**src/rtl/bow_pkg.sv**
```systemverilog
// Shared bow definitions: FSM state type and sprite frame sizing used by the
// charge controller and the bow sprite mux.
package bow_pkg;

  typedef enum logic [2:0] {
    StIdle,
    StDraw,
    StHold,
    StRelease,
    StCooldown
  } bow_state_t;

  localparam int unsigned BOW_NUM_FRAMES = 6;
  localparam int unsigned BOW_FRAME_W    = 3;

  function automatic int unsigned bow_max(input int unsigned a, input int unsigned b);
    return (a > b) ? a : b;
  endfunction

endpackage

```
**src/rtl/bow_tick_counter.sv**
```systemverilog
// Frame-tick counter with a runtime terminal value; done is sticky until clear,
// last flags that the next tick completes the count.
module bow_tick_counter #(
  parameter int unsigned Width = 5
) (
  input  logic             vga_clk,
  input  logic             Reset,
  input  logic             clear,
  input  logic             tick,
  input  logic [Width-1:0] last_val,
  output logic             last,
  output logic             done
);

  logic [Width-1:0] count_q;

  assign last = (count_q == last_val);

  always_ff @(posedge vga_clk) begin
    if (Reset || clear) begin
      count_q <= '0;
      done    <= 1'b0;
    end else if (tick && !done) begin
      if (last) begin
        done <= 1'b1;
      end else begin
        count_q <= count_q + Width'(1);
      end
    end
  end

endmodule

```
**src/rtl/bow_charge_ctrl.sv**
```systemverilog
// Bow draw/release sequencer: advances the sprite frame on frame ticks while fire
// is held and emits a one-cycle launch carrying the charge level on release.
module bow_charge_ctrl
  import bow_pkg::*;
#(
  parameter int unsigned TICKS_PER_FRAME  = 6,
  parameter int unsigned NUM_FRAMES       = BOW_NUM_FRAMES,
  parameter int unsigned MIN_LAUNCH_FRAME = 1,
  parameter int unsigned COOLDOWN_TICKS   = 20
) (
  input  logic                   vga_clk,
  input  logic                   Reset,
  input  logic                   frame_tick,
  input  logic                   fire_btn,
  input  logic                   arrow_busy,
  output logic [BOW_FRAME_W-1:0] frame_sel,
  output logic                   launch,
  output logic [BOW_FRAME_W-1:0] launch_power,
  output logic                   charging
);

  localparam int unsigned CntMax = bow_max(TICKS_PER_FRAME, COOLDOWN_TICKS);
  localparam int unsigned CntW   = (CntMax > 1) ? $clog2(CntMax) : 1;

  localparam logic [CntW-1:0]        StepLast  = CntW'(TICKS_PER_FRAME - 1);
  localparam logic [CntW-1:0]        CoolLast  = CntW'(COOLDOWN_TICKS - 1);
  localparam logic [BOW_FRAME_W-1:0] LastFrame = BOW_FRAME_W'(NUM_FRAMES - 1);
  localparam logic [BOW_FRAME_W-1:0] MinFrame  = BOW_FRAME_W'(MIN_LAUNCH_FRAME);

  bow_state_t             state_q, state_d;
  logic [BOW_FRAME_W-1:0] frame_sel_q, frame_sel_d;
  logic [BOW_FRAME_W-1:0] launch_power_q;
  logic                   launch_q, charging_q;

  logic            cnt_clear, cnt_tick, cnt_last, cnt_done, step_wrap;
  logic [CntW-1:0] cnt_last_val;

  assign cnt_last_val = (state_q == StCooldown) ? CoolLast : StepLast;
  assign cnt_tick     = frame_tick && ((state_q == StDraw) || (state_q == StCooldown));
  // Guarded on LastFrame so a draw resumed from a saturated frame cannot overflow.
  assign step_wrap    = (state_q == StDraw) && fire_btn && frame_tick && cnt_last &&
                        (frame_sel_q != LastFrame);
  assign cnt_clear    = (state_d != state_q) || step_wrap;

  bow_tick_counter #(
    .Width (CntW)
  ) u_tick_counter (
    .vga_clk  (vga_clk),
    .Reset    (Reset),
    .clear    (cnt_clear),
    .tick     (cnt_tick),
    .last_val (cnt_last_val),
    .last     (cnt_last),
    .done     (cnt_done)
  );

  always_comb begin
    state_d     = state_q;
    frame_sel_d = frame_sel_q;
    unique case (state_q)
      StIdle: begin
        if (frame_tick) frame_sel_d = '0;
        if (fire_btn && !arrow_busy) state_d = StDraw;
      end
      StDraw, StHold: begin
        // Release takes priority over any coincident frame tick.
        if (!fire_btn) begin
          state_d = ((frame_sel_q >= MinFrame) && !arrow_busy) ? StRelease : StIdle;
        end else if (frame_sel_q == LastFrame) begin
          state_d = StHold;
        end else if (step_wrap) begin
          frame_sel_d = frame_sel_q + BOW_FRAME_W'(1);
          if (frame_sel_d == LastFrame) state_d = StHold;
        end
      end
      StRelease: state_d = StCooldown;
      StCooldown: begin
        if (frame_tick) frame_sel_d = '0;
        if (cnt_done && !fire_btn) state_d = StIdle;
      end
      default: state_d = StIdle;
    endcase
  end

  always_ff @(posedge vga_clk) begin
    if (Reset) begin
      state_q        <= StIdle;
      frame_sel_q    <= '0;
      launch_q       <= 1'b0;
      launch_power_q <= '0;
      charging_q     <= 1'b0;
    end else begin
      state_q     <= state_d;
      frame_sel_q <= frame_sel_d;
      charging_q  <= (state_d == StDraw) || (state_d == StHold);
      launch_q    <= (state_q == StRelease);
      if (state_q == StRelease) launch_power_q <= frame_sel_q;
    end
  end

  assign frame_sel    = frame_sel_q;
  assign launch       = launch_q;
  assign launch_power = launch_power_q;
  assign charging     = charging_q;

endmodule

```
**config.mk**
```make
export PLATFORM = ihp-sg13g2
export DESIGN_NAME = bow_charge_ctrl
export DESIGN_NICKNAME = d
export VERILOG_FILES = /design/src/rtl/bow_pkg.sv /design/src/rtl/bow_tick_counter.sv /design/src/rtl/bow_charge_ctrl.sv
export SDC_FILE = /design/constraint.sdc
export NUM_CORES = 1
export LEC_CHECK = 0
export BUFFER_PORTS_ARGS = -buffer_cell sg13g2_buf_2
export CAP_MARGIN = 20
export CORE_AREA = 25 25 88 91
export CTS_CLUSTER_DIAMETER = 150
export DETAILED_ROUTE_END_ITERATION = 10
export DIE_AREA = 0 0 113 116
export GPL_ROUTABILITY_DRIVEN = 0
export GPL_TIMING_DRIVEN = 1
export PLACE_DENSITY_LB_ADDON = 0.25
export SYNTH_ARGS = -nofsm -noshare
export SYNTH_HDL_FRONTEND = slang
export SYNTH_SLANG_ARGS = --single-unit
export TNS_END_PERCENT = 30
```
**constraint.sdc**
```tcl
create_clock -name vga_clk -period 3 [get_ports vga_clk]
set_input_delay 0.15 -clock vga_clk [delete_from_list [all_inputs] [get_ports vga_clk]]
set_output_delay 0.15 -clock vga_clk [all_outputs]
set_load 0.03 [all_outputs]
```
### Yosys cells after proc, flatten, opt, wreduce, memory -nomap -nowiden

Cells that the tools add are included.

* add/sub/neg operators: 2
* multiply operators: 0
* div/mod/pow operators: 0
* $lt $le $gt $ge: 1
* equality and inequality tests: 15
* shifts and indexed selects: 0
* muxes and demuxes: 14
* bitwise operators: 1
* reductions and logical operators: 23

Operators by type and width (number)
* 3-bit 2-to-1 mux: 10
* 3-bit one-hot mux with 4 select lines: 1
* 3-bit by 2-bit equality test with 1-bit output (second input constant): 3
* 3-bit equality test (second input constant): 3
* 1-bit logical AND: 9
* 3-bit by 1-bit equality test with 1-bit output (second input constant): 2
* 2-bit inequality test (second input constant): 3
* 3-bit one-hot mux with 2 select lines: 1
* 5-bit by 1-bit adder with 5-bit output (second input constant): 1
* 5-bit equality test: 1
* 5-bit 2-to-1 mux: 1
* 5-bit AND reduction: 1
* 1-bit logical OR: 4
* 2-bit AND reduction: 2
* 2-bit OR reduction: 2
* 3-bit by 1-bit adder with 3-bit output (second input constant): 1
* 3-bit by 1-bit >= comparator with 1-bit output (second input constant): 1
* 1-bit zero test: 3
* 3-bit zero test: 1
* 3-bit inequality test: 1
* 3-bit inequality test (second input constant): 1
* 2-bit 2-to-1 mux: 1
* 2-bit by 1-bit inequality test with 1-bit output (second input constant): 1
* 2-bit nonzero test: 1
* 1-bit NOT: 1

* register bits: 17
* bits in latches: 0
* bits in writable memories: 0
* bits in read-only memories: 0
* output and inout bits: 8
* memories: 0

### Logic depth before layout (Yosys ltp)

Gate-level depths: netlist of the first run.

* depth in word-level cells: 12
* gate-level depth with buffers: 7
* gate-level depth less buffers: 6

### Modules after synthesis

A second synthesis of the first run with hierarchy kept.

* cells, all modules: 132
* area, all modules: 1939.6 µm²

Modules (own cells, without submodules)
* bow_charge_ctrl: times used 1, cells each 84, area an instance 1206.5 µm²
* bow_tick_counter: times used 1, cells each 48, area an instance 733.0 µm²

### Worst setup path after synthesis of the first run

OpenSTA, ideal clock, no wires.

* path kind: register to register
* start point: reg frame_sel_q[1] (netlist: frame_sel[1])
* end point: reg u_tick_counter.done
* library setup time: 120 ps
* data arrival time: 1048 ps
* required time: 2880 ps
* path slack: 1832 ps
* cell stages (with the launch flop): 7
* cells stage by stage: dfrbpq_1 -> nor2b_1 -> and3_1 -> a221oi_1 -> nor2_1 -> nor3_1 -> nor2b_1

* cells in the longest elaborated chain, start to end: 10
* elaborated cells on any way between the ends: 16
* those cells by class: add/sub (1); order compare (1); eq/ne (4); mux (6); reduce/logical (4)

RTL lines
* from (decl): line bow_charge_ctrl.sv:31 `logic [BOW_FRAME_W-1:0] frame_sel_q, frame_sel_d;`
* from (signal assigned): line bow_charge_ctrl.sv:94 `frame_sel_q <= frame_sel_d;`
* 3-bit by 1-bit adder with 3-bit output: line bow_charge_ctrl.sv:72 `frame_sel_d = frame_sel_q + BOW_FRAME_W'(1);`
* 3-bit equality test: line bow_charge_ctrl.sv:73 `if (frame_sel_d == LastFrame) state_d = StHold;`
* 3-bit 2-to-1 mux: line bow_charge_ctrl.sv:73
* 3-bit 2-to-1 mux: line bow_charge_ctrl.sv:71 `end else if (step_wrap) begin`
* 3-bit 2-to-1 mux: line bow_charge_ctrl.sv:69 `end else if (frame_sel_q == LastFrame) begin`
* 3-bit 2-to-1 mux: line bow_charge_ctrl.sv:67 `if (!fire_btn) begin`
* 3-bit one-hot mux with 4 select lines: line bow_charge_ctrl.sv:60 `unique case (state_q)`
* 3-bit inequality test: line bow_charge_ctrl.sv:43 `assign cnt_clear = (state_d != state_q) || step_wrap;`
* 1-bit logical OR (*): line bow_charge_ctrl.sv:43
* 1-bit logical OR (*): line bow_tick_counter.sv:20 `if (Reset || clear) begin`
* to (signal assigned): line bow_tick_counter.sv:22 `done <= 1'b0;`
* to (signal assigned): line bow_tick_counter.sv:25 `done <= 1'b1;`
* to (decl): line bow_tick_counter.sv:12 `output logic done`

Every way passes the cells marked *; elsewhere a longest branch is shown, timed or not.
A chain may end at the register's enable or synchronous reset.

### Final worst setup path of the first run

* start point: reg state_q[1]
* end point: reg charging_q (netlist: charging)

* cells in the longest elaborated chain, start to end: 11
* elaborated cells on any way between the ends: 22
* those cells by class: eq/ne (7); mux (8); reduce/logical (7)

RTL lines
* from (decl): line bow_charge_ctrl.sv:30 `bow_state_t state_q, state_d;`
* from (signal assigned): line bow_charge_ctrl.sv:87 `state_q <= StIdle;`
* from (signal assigned): line bow_charge_ctrl.sv:93 `state_q <= state_d;`
* 3-bit equality test or 3-bit by 1-bit equality test with 1-bit output (tied branches): line bow_charge_ctrl.sv:38, bow_charge_ctrl.sv:60, bow_charge_ctrl.sv:41
* 5-bit 2-to-1 mux or 1-bit logical AND (tied branches): line bow_charge_ctrl.sv:38, bow_charge_ctrl.sv:41
* 5-bit equality test or 1-bit logical AND (tied branches): line bow_tick_counter.sv:17, bow_charge_ctrl.sv:41
* 1-bit logical AND (2 in series): line bow_charge_ctrl.sv:41 `assign step_wrap = (state_q == StDraw) && fire_btn && frame_tick && cnt_last &&`
* 3-bit 2-to-1 mux: line bow_charge_ctrl.sv:71
* 3-bit 2-to-1 mux: line bow_charge_ctrl.sv:69
* 3-bit 2-to-1 mux: line bow_charge_ctrl.sv:67
* 3-bit one-hot mux with 4 select lines (*): line bow_charge_ctrl.sv:60
* 3-bit by 1-bit equality test with 1-bit output or 3-bit by 2-bit equality test with 1-bit output (tied branches): line bow_charge_ctrl.sv:95 `charging_q <= (state_d == StDraw) || (state_d == StHold);`
* 1-bit logical OR (*): line bow_charge_ctrl.sv:95
* to (signal assigned): line bow_charge_ctrl.sv:95
* to (decl): line bow_charge_ctrl.sv:33 `logic launch_q, charging_q;`

Marked as above.

==> run summary, run 1 <==
Die
- Well-Tap Cells: 0
- placeable core region: 4010 µm²
- total number of placement rows: 17
- IO Pins: 13
- die width: 113 µm
- die height: 116 µm
- initial cell density of the core: 47.9%
- floorplan die area: 13100 µm²

STA
- final hold violations: 0
- smallest setup slack after layout: 1.66 ns
- worst clock skew: 0.0137 ns
- setup repair after global routing missed its margin: false
- Max transition margin: 89.2%
- number of max-slew violations in the final report: 0
- Period Utilization, post-route: 44.8%
- highest achievable clock rate: 744 MHz
- max-fanout violation count: 0
- Final Setup Violations: 0
- Sum Neg Setup Slack: 0 ns
- transition time at the pin with the least slew margin: 0.270 ns
- final period demand of the worst path: 1.34 ns

Routing
- count of vias placed by the detailed router: 970
- number of vias per cell: 5.95
- top sig layer: Metal4
- detail-routed net length per standard cell: 20.6 µm
- total routed wire length on the Metal2 layer: 1920 µm
- Metal4 wire len: 148 µm
- post-detailed-routing wire length: 3360 µm
- Pre-Repair DR Iteration Count: 4
- Metal3 layer wire length in the routed design: 1290 µm
- ANT nets after route: 0
- remaining routing DRC violations: 0
- Starting DRT DRC Count: 195

Cells and area
- number of nets at the end of the flow: 167
- total inserted antenna cells: 0
- relative area change from synthesis to final layout: 13.3%
- fraction of layout instances using a drive strength above 1: 14.1%
- fillcell total: 248
- number of standard cells in the layout, taps in and fillers out: 163

Setup path
- crit-path cells: buf_1, xnor2_1, nor2_1, inv_1, nor4_2, nor2b_2, a21o_1
- crit-path max FO: 7
- delay contributed by the slowest stage of the critical path: 0.25 ns
- length in cells of the worst reg-to-reg path: 7
- Reg-to-Reg End: charging$_SDFF_PP0_
- R2R Setup Slk: 1.66 ns
- startpoint kind of the worst setup timing path: flop
- CP Data Arrival Time: 1.41 ns
- type of destination of the critical path: flop
- R2R Path Start: state_q[1]$_SDFF_PP0_
- worst path buffer plus inverter count: 2
- worst setup path category: reg2reg
- Worst path slowest cell: sg13g2_dfrbpq_1
- required time at the endpoint of the critical path: 3.07 ns
- delay-heaviest family, CP: simple AND/OR/NAND/NOR gates

Logic synthesis
- number of instances in the synthesized netlist: 127
- most used standard cells in the synthesized netlist: sg13g2_dfrbpq_1 (17), sg13g2_nor2_1 (12), sg13g2_a21oi_1 (11), sg13g2_nand2_1 (11)
- post-synthesis average cell area: 15.1 µm²
- mapped cell area: 1920 µm²
- top-area cell type share of the netlist area: 43.3%
- fraction of the yosys area taken by sequential cells: 43.3%
- top area cells in the synthesized netlist: sg13g2_dfrbpq_1 (43%), sg13g2_a21oi_1 (5.2%), sg13g2_nor2_1 (4.5%)
- flip-flop cell with the highest count after synthesis: sg13g2_dfrbpq_1
- cell type contributing the most total cell area after synthesis: sg13g2_dfrbpq_1
- library cell with the highest instance count after synthesis: sg13g2_dfrbpq_1
- distinct cell type count after synthesis: 29
- number of synthesized register bits: 17
- Yosys warning total: 1

Place
- I/O Buffers: 12
- worst slack after detailed placement: 1.68 ns
- post-detailed-placement half-perimeter wirelength: 2640 µm
- count of placed standard cells including taps: 155

Clock tree
- CTS H-tree lvls: 2
- root buffer cell: sg13g2_buf_2
- count of hold-fix buffers inserted at cts: 0
- clock sinks: 17
- setup repair bufs after CTS: 0
- Worst-path clk slew: 0.05 ns
- post-cts resize count: 0
- TritonCTS buffer count: 5
- Worst-Skew Late Latency: 0.19 ns
- buffer depth of the longest clock path: 2
- CTS tree: built

Worst hold path
- end point of the most critical hold path: state_q[0]$_SDFF_PP0_
- launch point of the worst hold path: Reset
- type of the worst min-delay path: in2reg
- hold path cells: 2

Pwr
- ratio of total power to cell area: 195 nW/µm²
- static leakage power: 119 nW
- overall power consumption: 0.425 mW
- largest voltage drop on the vdd net: 1.71 mV

Global routing
- total global routing overflow: 0
- largest net degree at the start of global routing: 9
- initial antenna violation count: 0
- wire length of the first global-routing pass: 5410 µm
- GRT Util Overall: 3.77%
- via count of the first global-routing pass: 901

Outcome
- outcome: completed

Job
- maximum capacitance violations: 0

placed cells by master, fill, tap and decap left out:
cell             count
sg13g2_a21oi_1      11
sg13g2_nor4_2        2
sg13g2_nand3b_1      2
sg13g2_tiehi        17
sg13g2_mux2_1        1
sg13g2_a221oi_1      4
sg13g2_o21ai_1       7
sg13g2_xnor2_1       5
sg13g2_nor2b_1       4
sg13g2_nor2b_2       2
sg13g2_dfrbpq_1     17
sg13g2_nand3_1       4
sg13g2_a22oi_1       1
sg13g2_nor2_1       12
sg13g2_nand4_1       3
sg13g2_nor4_1        2
sg13g2_or4_1         1
sg13g2_nor3_1        5
sg13g2_a21o_1        2
sg13g2_nand2_1      11
sg13g2_nor2_2        1
sg13g2_buf_2        17
sg13g2_and2_1        7
sg13g2_nor3_2        1
sg13g2_inv_1        10
sg13g2_nand2b_1      5
sg13g2_and3_1        2
sg13g2_buf_1         5
sg13g2_or2_1         2
cell families after synthesis:
family	after synthesis	share of synthesized area, %
simple gates	66	32.7
compound gates	25	13.4
flops	17	43.3
buf+inv	12	5.48
xor+xnor	5	3.78
mux	1	0.944
other cells	1	0.378
per-stage QoR:
stage / hold slack [ns] / utilization (%) / cell area (µm²)
2_1_floorplan: 0.205 / - / 2040
3_3_place_gp: 0.287 / 52.8 / 2120
3_5_place_dp: 0.294 / 52.8 / 2120
4_1_cts: 0.110 / 54.3 / 2180
5_1_grt: 0.102 / 54.3 / 2180
6_report: 0.116 / 54.3 / 2180
worst max path at each step:
stage / startpoint / endpoint / slack (ns) / cells after the start
4_1_cts: state_q[1]$_SDFF_PP0_ / charging$_SDFF_PP0_ / 1.67 / 7
3_3_place_gp: fire_btn / charging$_SDFF_PP0_ / 1.70 / 7
2_1_floorplan: frame_sel[1]$_SDFFE_PP0P_ / u_tick_counter.done$_SDFFE_PP0P_ / 1.83 / 6
6_report: state_q[1]$_SDFF_PP0_ / charging$_SDFF_PP0_ / 1.66 / 7
3_5_place_dp: fire_btn / charging$_SDFF_PP0_ / 1.68 / 7
5_1_grt: state_q[1]$_SDFF_PP0_ / u_tick_counter.done$_SDFFE_PP0P_ / 1.52 / 7
routing by layer:
layer | GRT usage, % | up-vias
Metal1 | - | 506
Metal2 | 9.95 | 427
Metal5 | 0 | -
Metal4 | 0 | 0
Metal3 | 5.54 | 37
report_power, final:
part	switching (mW)	internal (mW)
Sequential	0.00117	0.307
Combinational	0.0184	0.00947
Clock	0.0524	0.0361
Total	0.0720	0.353
registers in the layout, indices dropped and copies added (netlist names):
| register | flops |
|---|---|
| u_tick_counter.count_q | 5 |
| frame_sel | 3 |
| launch_power | 3 |
| state_q | 3 |
| charging | 1 |
| launch | 1 |
| u_tick_counter.done | 1 |
final cells by class:
type,count,area (µm²),area share [%]
clock buffer,5,45.4,2.08
timing repair buffer,17,145,6.67
clock inverter,3,16.3,0.750
multi-input combinational,97,976,44.8
sequential,17,833,38.3
inverter,7,38.1,1.75
tie,17,123,5.67
No activity file was read; power rests on OpenSTA's default activity.
==> run 2: changes to the inputs <==
==> constraint.sdc (replaced) <==
create_clock -name vga_clk -period 1.3 [get_ports vga_clk]
set_input_delay 0.065 -clock vga_clk [delete_from_list [all_inputs] [get_ports vga_clk]]
set_output_delay 0.065 -clock vga_clk [all_outputs]
set_load 0.03 [all_outputs]
==> run 2 against run 1 <==
Effect of this change: worst hold slack worse by 0.092 ns; via count down 0.52%; die area unchanged; largest power group unchanged; clock skew down 0.0040 ns; highest routed layer unchanged; global-route usage up 0.16 points.
==> run summary, run 2 (synthesized netlist as in run 1, its figures left out) <==
Outcome
- outcome: completed

Die
- floorplan die area: 13100 µm²
- placeable core region: 4010 µm²
- die height: 116 µm
- IO Pins: 13
- total number of placement rows: 17
- Well-Tap Cells: 0
- die width: 113 µm
- initial cell density of the core: 47.9%

Routing
- detail-routed net length per standard cell: 19.5 µm
- count of vias placed by the detailed router: 965
- number of vias per cell: 5.64
- remaining routing DRC violations: 0
- ANT nets after route: 0
- post-detailed-routing wire length: 3340 µm
- Starting DRT DRC Count: 84
- Pre-Repair DR Iteration Count: 4

Cells and area
- Reg with most FFs: u_tick_counter.count_q
- most frequent standard cell in the layout excluding fill and tap cells: sg13g2_buf_2
- fillcell total: 229
- fraction of layout instances using a drive strength above 1: 15.8%
- flip-flop count of the largest register, all copies and words added: 5
- number of nets at the end of the flow: 175
- commonest cells after routing, fill and taps aside: sg13g2_buf_2 (21), sg13g2_dfrbpq_1 (17), sg13g2_tiehi (17)
- final instance area: 2260 µm²
- final core occ: 56.4%
- total inserted antenna cells: 0
- relative area change from synthesis to final layout: 17.7%

Setup path
- worst setup path category: reg2reg
- startpoint kind of the worst setup timing path: flop
- crit-path max FO: 5
- required time at the endpoint of the critical path: 1.38 ns
- type of destination of the critical path: flop
- CP Data Arrival Time: 1.31 ns

Pwr
- largest voltage drop on the vdd net: 3.83 mV
- static leakage power: 117 nW
- ratio of total power to cell area: 437 nW/µm²

Global routing
- initial antenna violation count: 0
- total global routing overflow: 0
- wire length of the first global-routing pass: 5700 µm
- Metal3 Resource Use GR: 5.88%
- largest net degree at the start of global routing: 9
- GRT Util Overall: 3.92%
- Metal2 Use GR: 10.2%
- highest-utilization routing layer at the global route stage: Metal2
- via count of the first global-routing pass: 958
- Global Route Metal4 Usage: 0%

Clock tree
- Worst-path clk slew: 0.05 ns
- clock sinks: 17
- CTS H-tree lvls: 2
- TritonCTS buffer count: 5
- CTS tree: built
- root buffer cell: sg13g2_buf_2
- buffer depth of the longest clock path: 2
- Worst-Skew Late Latency: 0.19 ns

STA
- worst clock skew: 0.00974 ns
- transition time at the pin with the least slew margin: 0.211 ns
- max-fanout violation count: 0
- highest achievable clock rate: 808 MHz
- setup repair after global routing missed its margin: true
- final period demand of the worst path: 1.24 ns
- final hold violations: 0
- number of max-slew violations in the final report: 0
- Period Utilization, post-route: 95.1%
- Max transition margin: 91.6%
- Final Setup Violations: 0

Place
- I/O Buffers: 12
- post-detailed-placement half-perimeter wirelength: 2640 µm
- cell area after placement: 2160 µm²

Job
- maximum capacitance violations: 0

Worst hold path
- type of the worst min-delay path: in2reg

[run 2: cell types whose count changed in the layout (fill, tap and decap cells not counted), sizes merged]
cell	before	now
dlygate4sd3	0	2
buf	22	28
[run 2: per-stage QoR]
stage | hold slack [ns] | worst slack, ns | power, mW | TNS [ns] | cells
floorplan | 0.120 | 0.132 | 0.770 | 0 | 143
global placement | 0.222 | 0.143 | 0.789 | 0 | 161
detailed placement | 0.220 | 0.0876 | 0.789 | 0 | 161
CTS | 0.00745 | 0.0662 | 0.992 | 0 | 169
global route | 0.00389 | -0.0383 | 1.03 | -0.0504 | 171
finish | 0.0237 | 0.0631 | 0.987 | 0 | 171
[run 2: final cells by class]
type	instances	area, µm²	share of cell area [%]
inverters	7	38.1	1.69
clock buffers	5	45.4	2.01
clock inverters	3	16.3	0.722
repair buffers	25	229	10.1
flip-flops and latches	17	833	36.8
multi-input cells	97	976	43.2
tie cells	17	123	5.46
[run 2: where the power goes]
part | switching (mW) | internal [mW]
clock | 0.121 | 0.0832
combinational | 0.0434 | 0.0282
sequential | 0.00172 | 0.709
[run 2: repair_timing]
action	CTS	global route
hold buffers	0	2
setup endpoints to repair	0	7
resized for setup	0	3
endpoints found under the hold margin	0	1
setup buffers	0	0
[run 2: critical path, stage by stage, from the launching register on]
cell and delay, ns:
sg13g2_dfrbpq_1 0.22, sg13g2_nand3b_1 0.13, sg13g2_nor4_2 0.19, sg13g2_a221oi_1 0.14, sg13g2_nor4_2 0.19, sg13g2_nor2b_2 0.14
sg13g2_a21o_1 0.11
[run 2: path summary, 6_finish.rpt]
kind	from	endpoint	slack, ns	depth (start not counted)
max	u_tick_counter.count_q[3]$_SDFFE_PP0P_	charging$_SDFF_PP0_	0.06	6
min	Reset	state_q[0]$_SDFF_PP0_	0.02	2
max reg2reg	u_tick_counter.count_q[3]$_SDFFE_PP0P_	charging$_SDFF_PP0_	0.06	6
min reg2reg	launch_power[1]$_SDFFE_PP0P_	launch_power[1]$_SDFFE_PP0P_	0.30	2
[run 2: layer usage]
layer   vias up  part of all wire (%)  wire length (µm)
Metal1      522                     -                 -
Metal2      423                    56              1880
Metal3       20                    40              1320
Metal4        0                   4.2               139
Metal5        -                     0                 0
==> run 3: changes to the inputs <==
--- a/config.mk
+++ b/config.mk
@@ -7,10 +7,10 @@
 export LEC_CHECK = 0
 export BUFFER_PORTS_ARGS = -buffer_cell sg13g2_buf_2
 export CAP_MARGIN = 20
-export CORE_AREA = 25 25 88 91
+export CORE_MARGIN = 25
+export CORE_UTILIZATION = 45
 export CTS_CLUSTER_DIAMETER = 150
 export DETAILED_ROUTE_END_ITERATION = 10
-export DIE_AREA = 0 0 113 116
 export GPL_ROUTABILITY_DRIVEN = 0
 export GPL_TIMING_DRIVEN = 1
 export PLACE_DENSITY_LB_ADDON = 0.25
==> run 3 against run 2 <==
Effect of this change: wire length fell by 0.75%; fmax up 1.5%; highest routed layer unchanged; worst setup slack better by 0.018 ns; worst hold slack improved by 0.0041 ns; critical endpoint unchanged.
==> run summary, run 3 (synthesized netlist as in run 1, its figures left out) <==
Setup path
- crit-path max FO: 4
- delay-heaviest family, CP: simple AND/OR/NAND/NOR gates
- required time at the endpoint of the critical path: 1.37 ns
- Worst path slowest cell: sg13g2_nor4_2
- startpoint kind of the worst setup timing path: flop
- worst setup path category: reg2reg
- type of destination of the critical path: flop
- crit-path cells: nand3b_1, nor4_2, a221oi_1, nor4_2, nor2b_2, a21o_1
- CP Data Arrival Time: 1.29 ns
- CP dominant cell by count: sg13g2_nor4_2
- delay contributed by the slowest stage of the critical path: 0.26 ns
- worst path buffer plus inverter count: 0

Routing
- Metal3 layer wire length in the routed design: 1550 µm
- detail-routed net length per standard cell: 19.5 µm
- Starting DRT DRC Count: 119
- count of vias placed by the detailed router: 956
- Pre-Repair DR Iteration Count: 4
- total routed wire length on the Metal2 layer: 1660 µm
- post-detailed-routing wire length: 3310 µm
- remaining routing DRC violations: 0
- number of vias per cell: 5.62
- ANT nets after route: 0
- Metal4 wire len: 102 µm

STA
- transition time at the pin with the least slew margin: 0.243 ns
- Period Utilization, post-route: 93.8%
- Max transition margin: 90.3%
- worst clock skew: 0.0129 ns
- final period demand of the worst path: 1.22 ns
- setup repair after global routing missed its margin: false
- final hold violations: 0
- Final Setup Violations: 0
- highest achievable clock rate: 820 MHz
- max-fanout violation count: 0
- number of max-slew violations in the final report: 0
- Sum Neg Setup Slack: 0 ns

Cells and area
- area used by multi-input combinational logic: 983 µm²
- commonest cells after routing, fill and taps aside: sg13g2_buf_2 (19), sg13g2_tiehi (17), sg13g2_dfrbpq_1 (16)
- total inserted antenna cells: 0
- fraction of layout instances using a drive strength above 1: 16.5%
- final instance area: 2240 µm²
- relative area change from synthesis to final layout: 16.7%
- flip-flop count of the largest register, all copies and words added: 5
- most frequent standard cell in the layout excluding fill and tap cells: sg13g2_buf_2
- fillcell total: 217
- register area: 835 µm²
- Reg with most FFs: u_tick_counter.count_q
- number of nets at the end of the flow: 174

Pwr
- static leakage power: 113 nW
- Clk pwr share: 20.6%
- largest voltage drop on the vdd net: 1.76 mV
- ratio of total power to cell area: 438 nW/µm²
- fraction of power spent switching nets: 16.8%
- Cell Int Power: 0.818 mW
- Comb pwr share: 6.9%
- power dissipated by switching net loads: 0.165 mW
- proportion of power drawn by flip-flops and latches: 72.5%

Global routing
- total global routing overflow: 0
- Global Route Metal4 Usage: 0%
- wire length of the first global-routing pass: 5570 µm
- Metal3 Resource Use GR: 6.34%
- initial antenna violation count: 0
- largest net degree at the start of global routing: 9
- via count of the first global-routing pass: 974
- GRT Util Overall: 3.64%
- Metal2 Use GR: 8.43%
- highest-utilization routing layer at the global route stage: Metal2

Clock tree
- post-cts resize count: 0
- Worst-path clk slew: 0.05 ns
- buffer depth of the longest clock path: 2
- setup repair bufs after CTS: 0
- TritonCTS buffer count: 5
- CTS H-tree lvls: 2
- CTS tree: built
- Worst-Skew Late Latency: 0.19 ns
- clock sinks: 17
- root buffer cell: sg13g2_buf_2
- count of hold-fix buffers inserted at cts: 0

Die
- floorplan die area: 13300 µm²
- IO Pins: 13
- placeable core region: 3920 µm²
- initial cell density of the core: 49.0%
- Well-Tap Cells: 0
- die width: 115 µm
- total number of placement rows: 16
- die height: 115 µm

Job
- maximum capacitance violations: 0

Place
- post-detailed-placement half-perimeter wirelength: 2700 µm
- cell area after placement: 2170 µm²
- I/O Buffers: 12

Worst hold path
- type of the worst min-delay path: in2reg

Outcome
- outcome: completed

==> run 3: power groups by stage <==
| stage | logic [mW] | clock network, mW | registers, mW |
|---|---|---|---|
| after floorplan | 0.0448 | 0 | 0.725 |
| final | 0.0678 | 0.203 | 0.712 |
| after global placement | 0.0637 | 0 | 0.723 |
| after CTS | 0.0652 | 0.210 | 0.711 |
| after global routing | 0.0767 | 0.232 | 0.710 |
| after detailed placement | 0.0648 | 0 | 0.724 |
==> run 3: layout make-up <==
type / count / share of cell area, %
clock inverters: 3 / 0.728
repair buffers: 24 / 8.90
flip-flops and latches: 17 / 37.2
inverters: 7 / 1.78
clock buffers: 5 / 2.02
tie cells: 17 / 5.50
multi-input cells: 97 / 43.9
==> run 3: stage by stage <==
step	setup WS (ns)	utilization, %	instances	hold WS (ns)	total power, mW
after floorplan	0.132	-	143	0.120	0.770
after global placement	0.0933	55.3	162	0.222	0.787
after detailed placement	0.0512	55.3	162	0.219	0.788
after CTS	0.0310	56.9	170	0.0163	0.987
after global routing	0.000507	57.2	170	0.00714	1.02
final	0.0809	57.2	170	0.0278	0.982
==> run 3: worst register-to-register path, stage delays in order (launching register included) <==
cell and delay, ns:
sg13g2_dfrbpq_1 0.18, sg13g2_nand3b_1 0.12, sg13g2_nor4_2 0.26, sg13g2_a221oi_1 0.15, sg13g2_nor4_2 0.14, sg13g2_nor2b_2 0.15
sg13g2_a21o_1 0.11
==> run 3: worst paths after layout <==
check	from	endpoint	slack (ns)	cells past startpoint
max	u_tick_counter.count_q[3]$_SDFFE_PP0P_	charging$_SDFF_PP0_	0.08	6
min	Reset	state_q[1]$_SDFF_PP0_	0.03	2
max reg2reg	u_tick_counter.count_q[3]$_SDFFE_PP0P_	charging$_SDFF_PP0_	0.08	6
min reg2reg	launch_power[1]$_SDFFE_PP0P_	launch_power[1]$_SDFFE_PP0P_	0.30	2
==> run 3: metal layers <==
metal   share of wire (%)  vias to the layer above
Metal4                3.1                        0
Metal2                 50                      414
Metal5                  0                        -
Metal3                 47                       24
Metal1                  -                      518
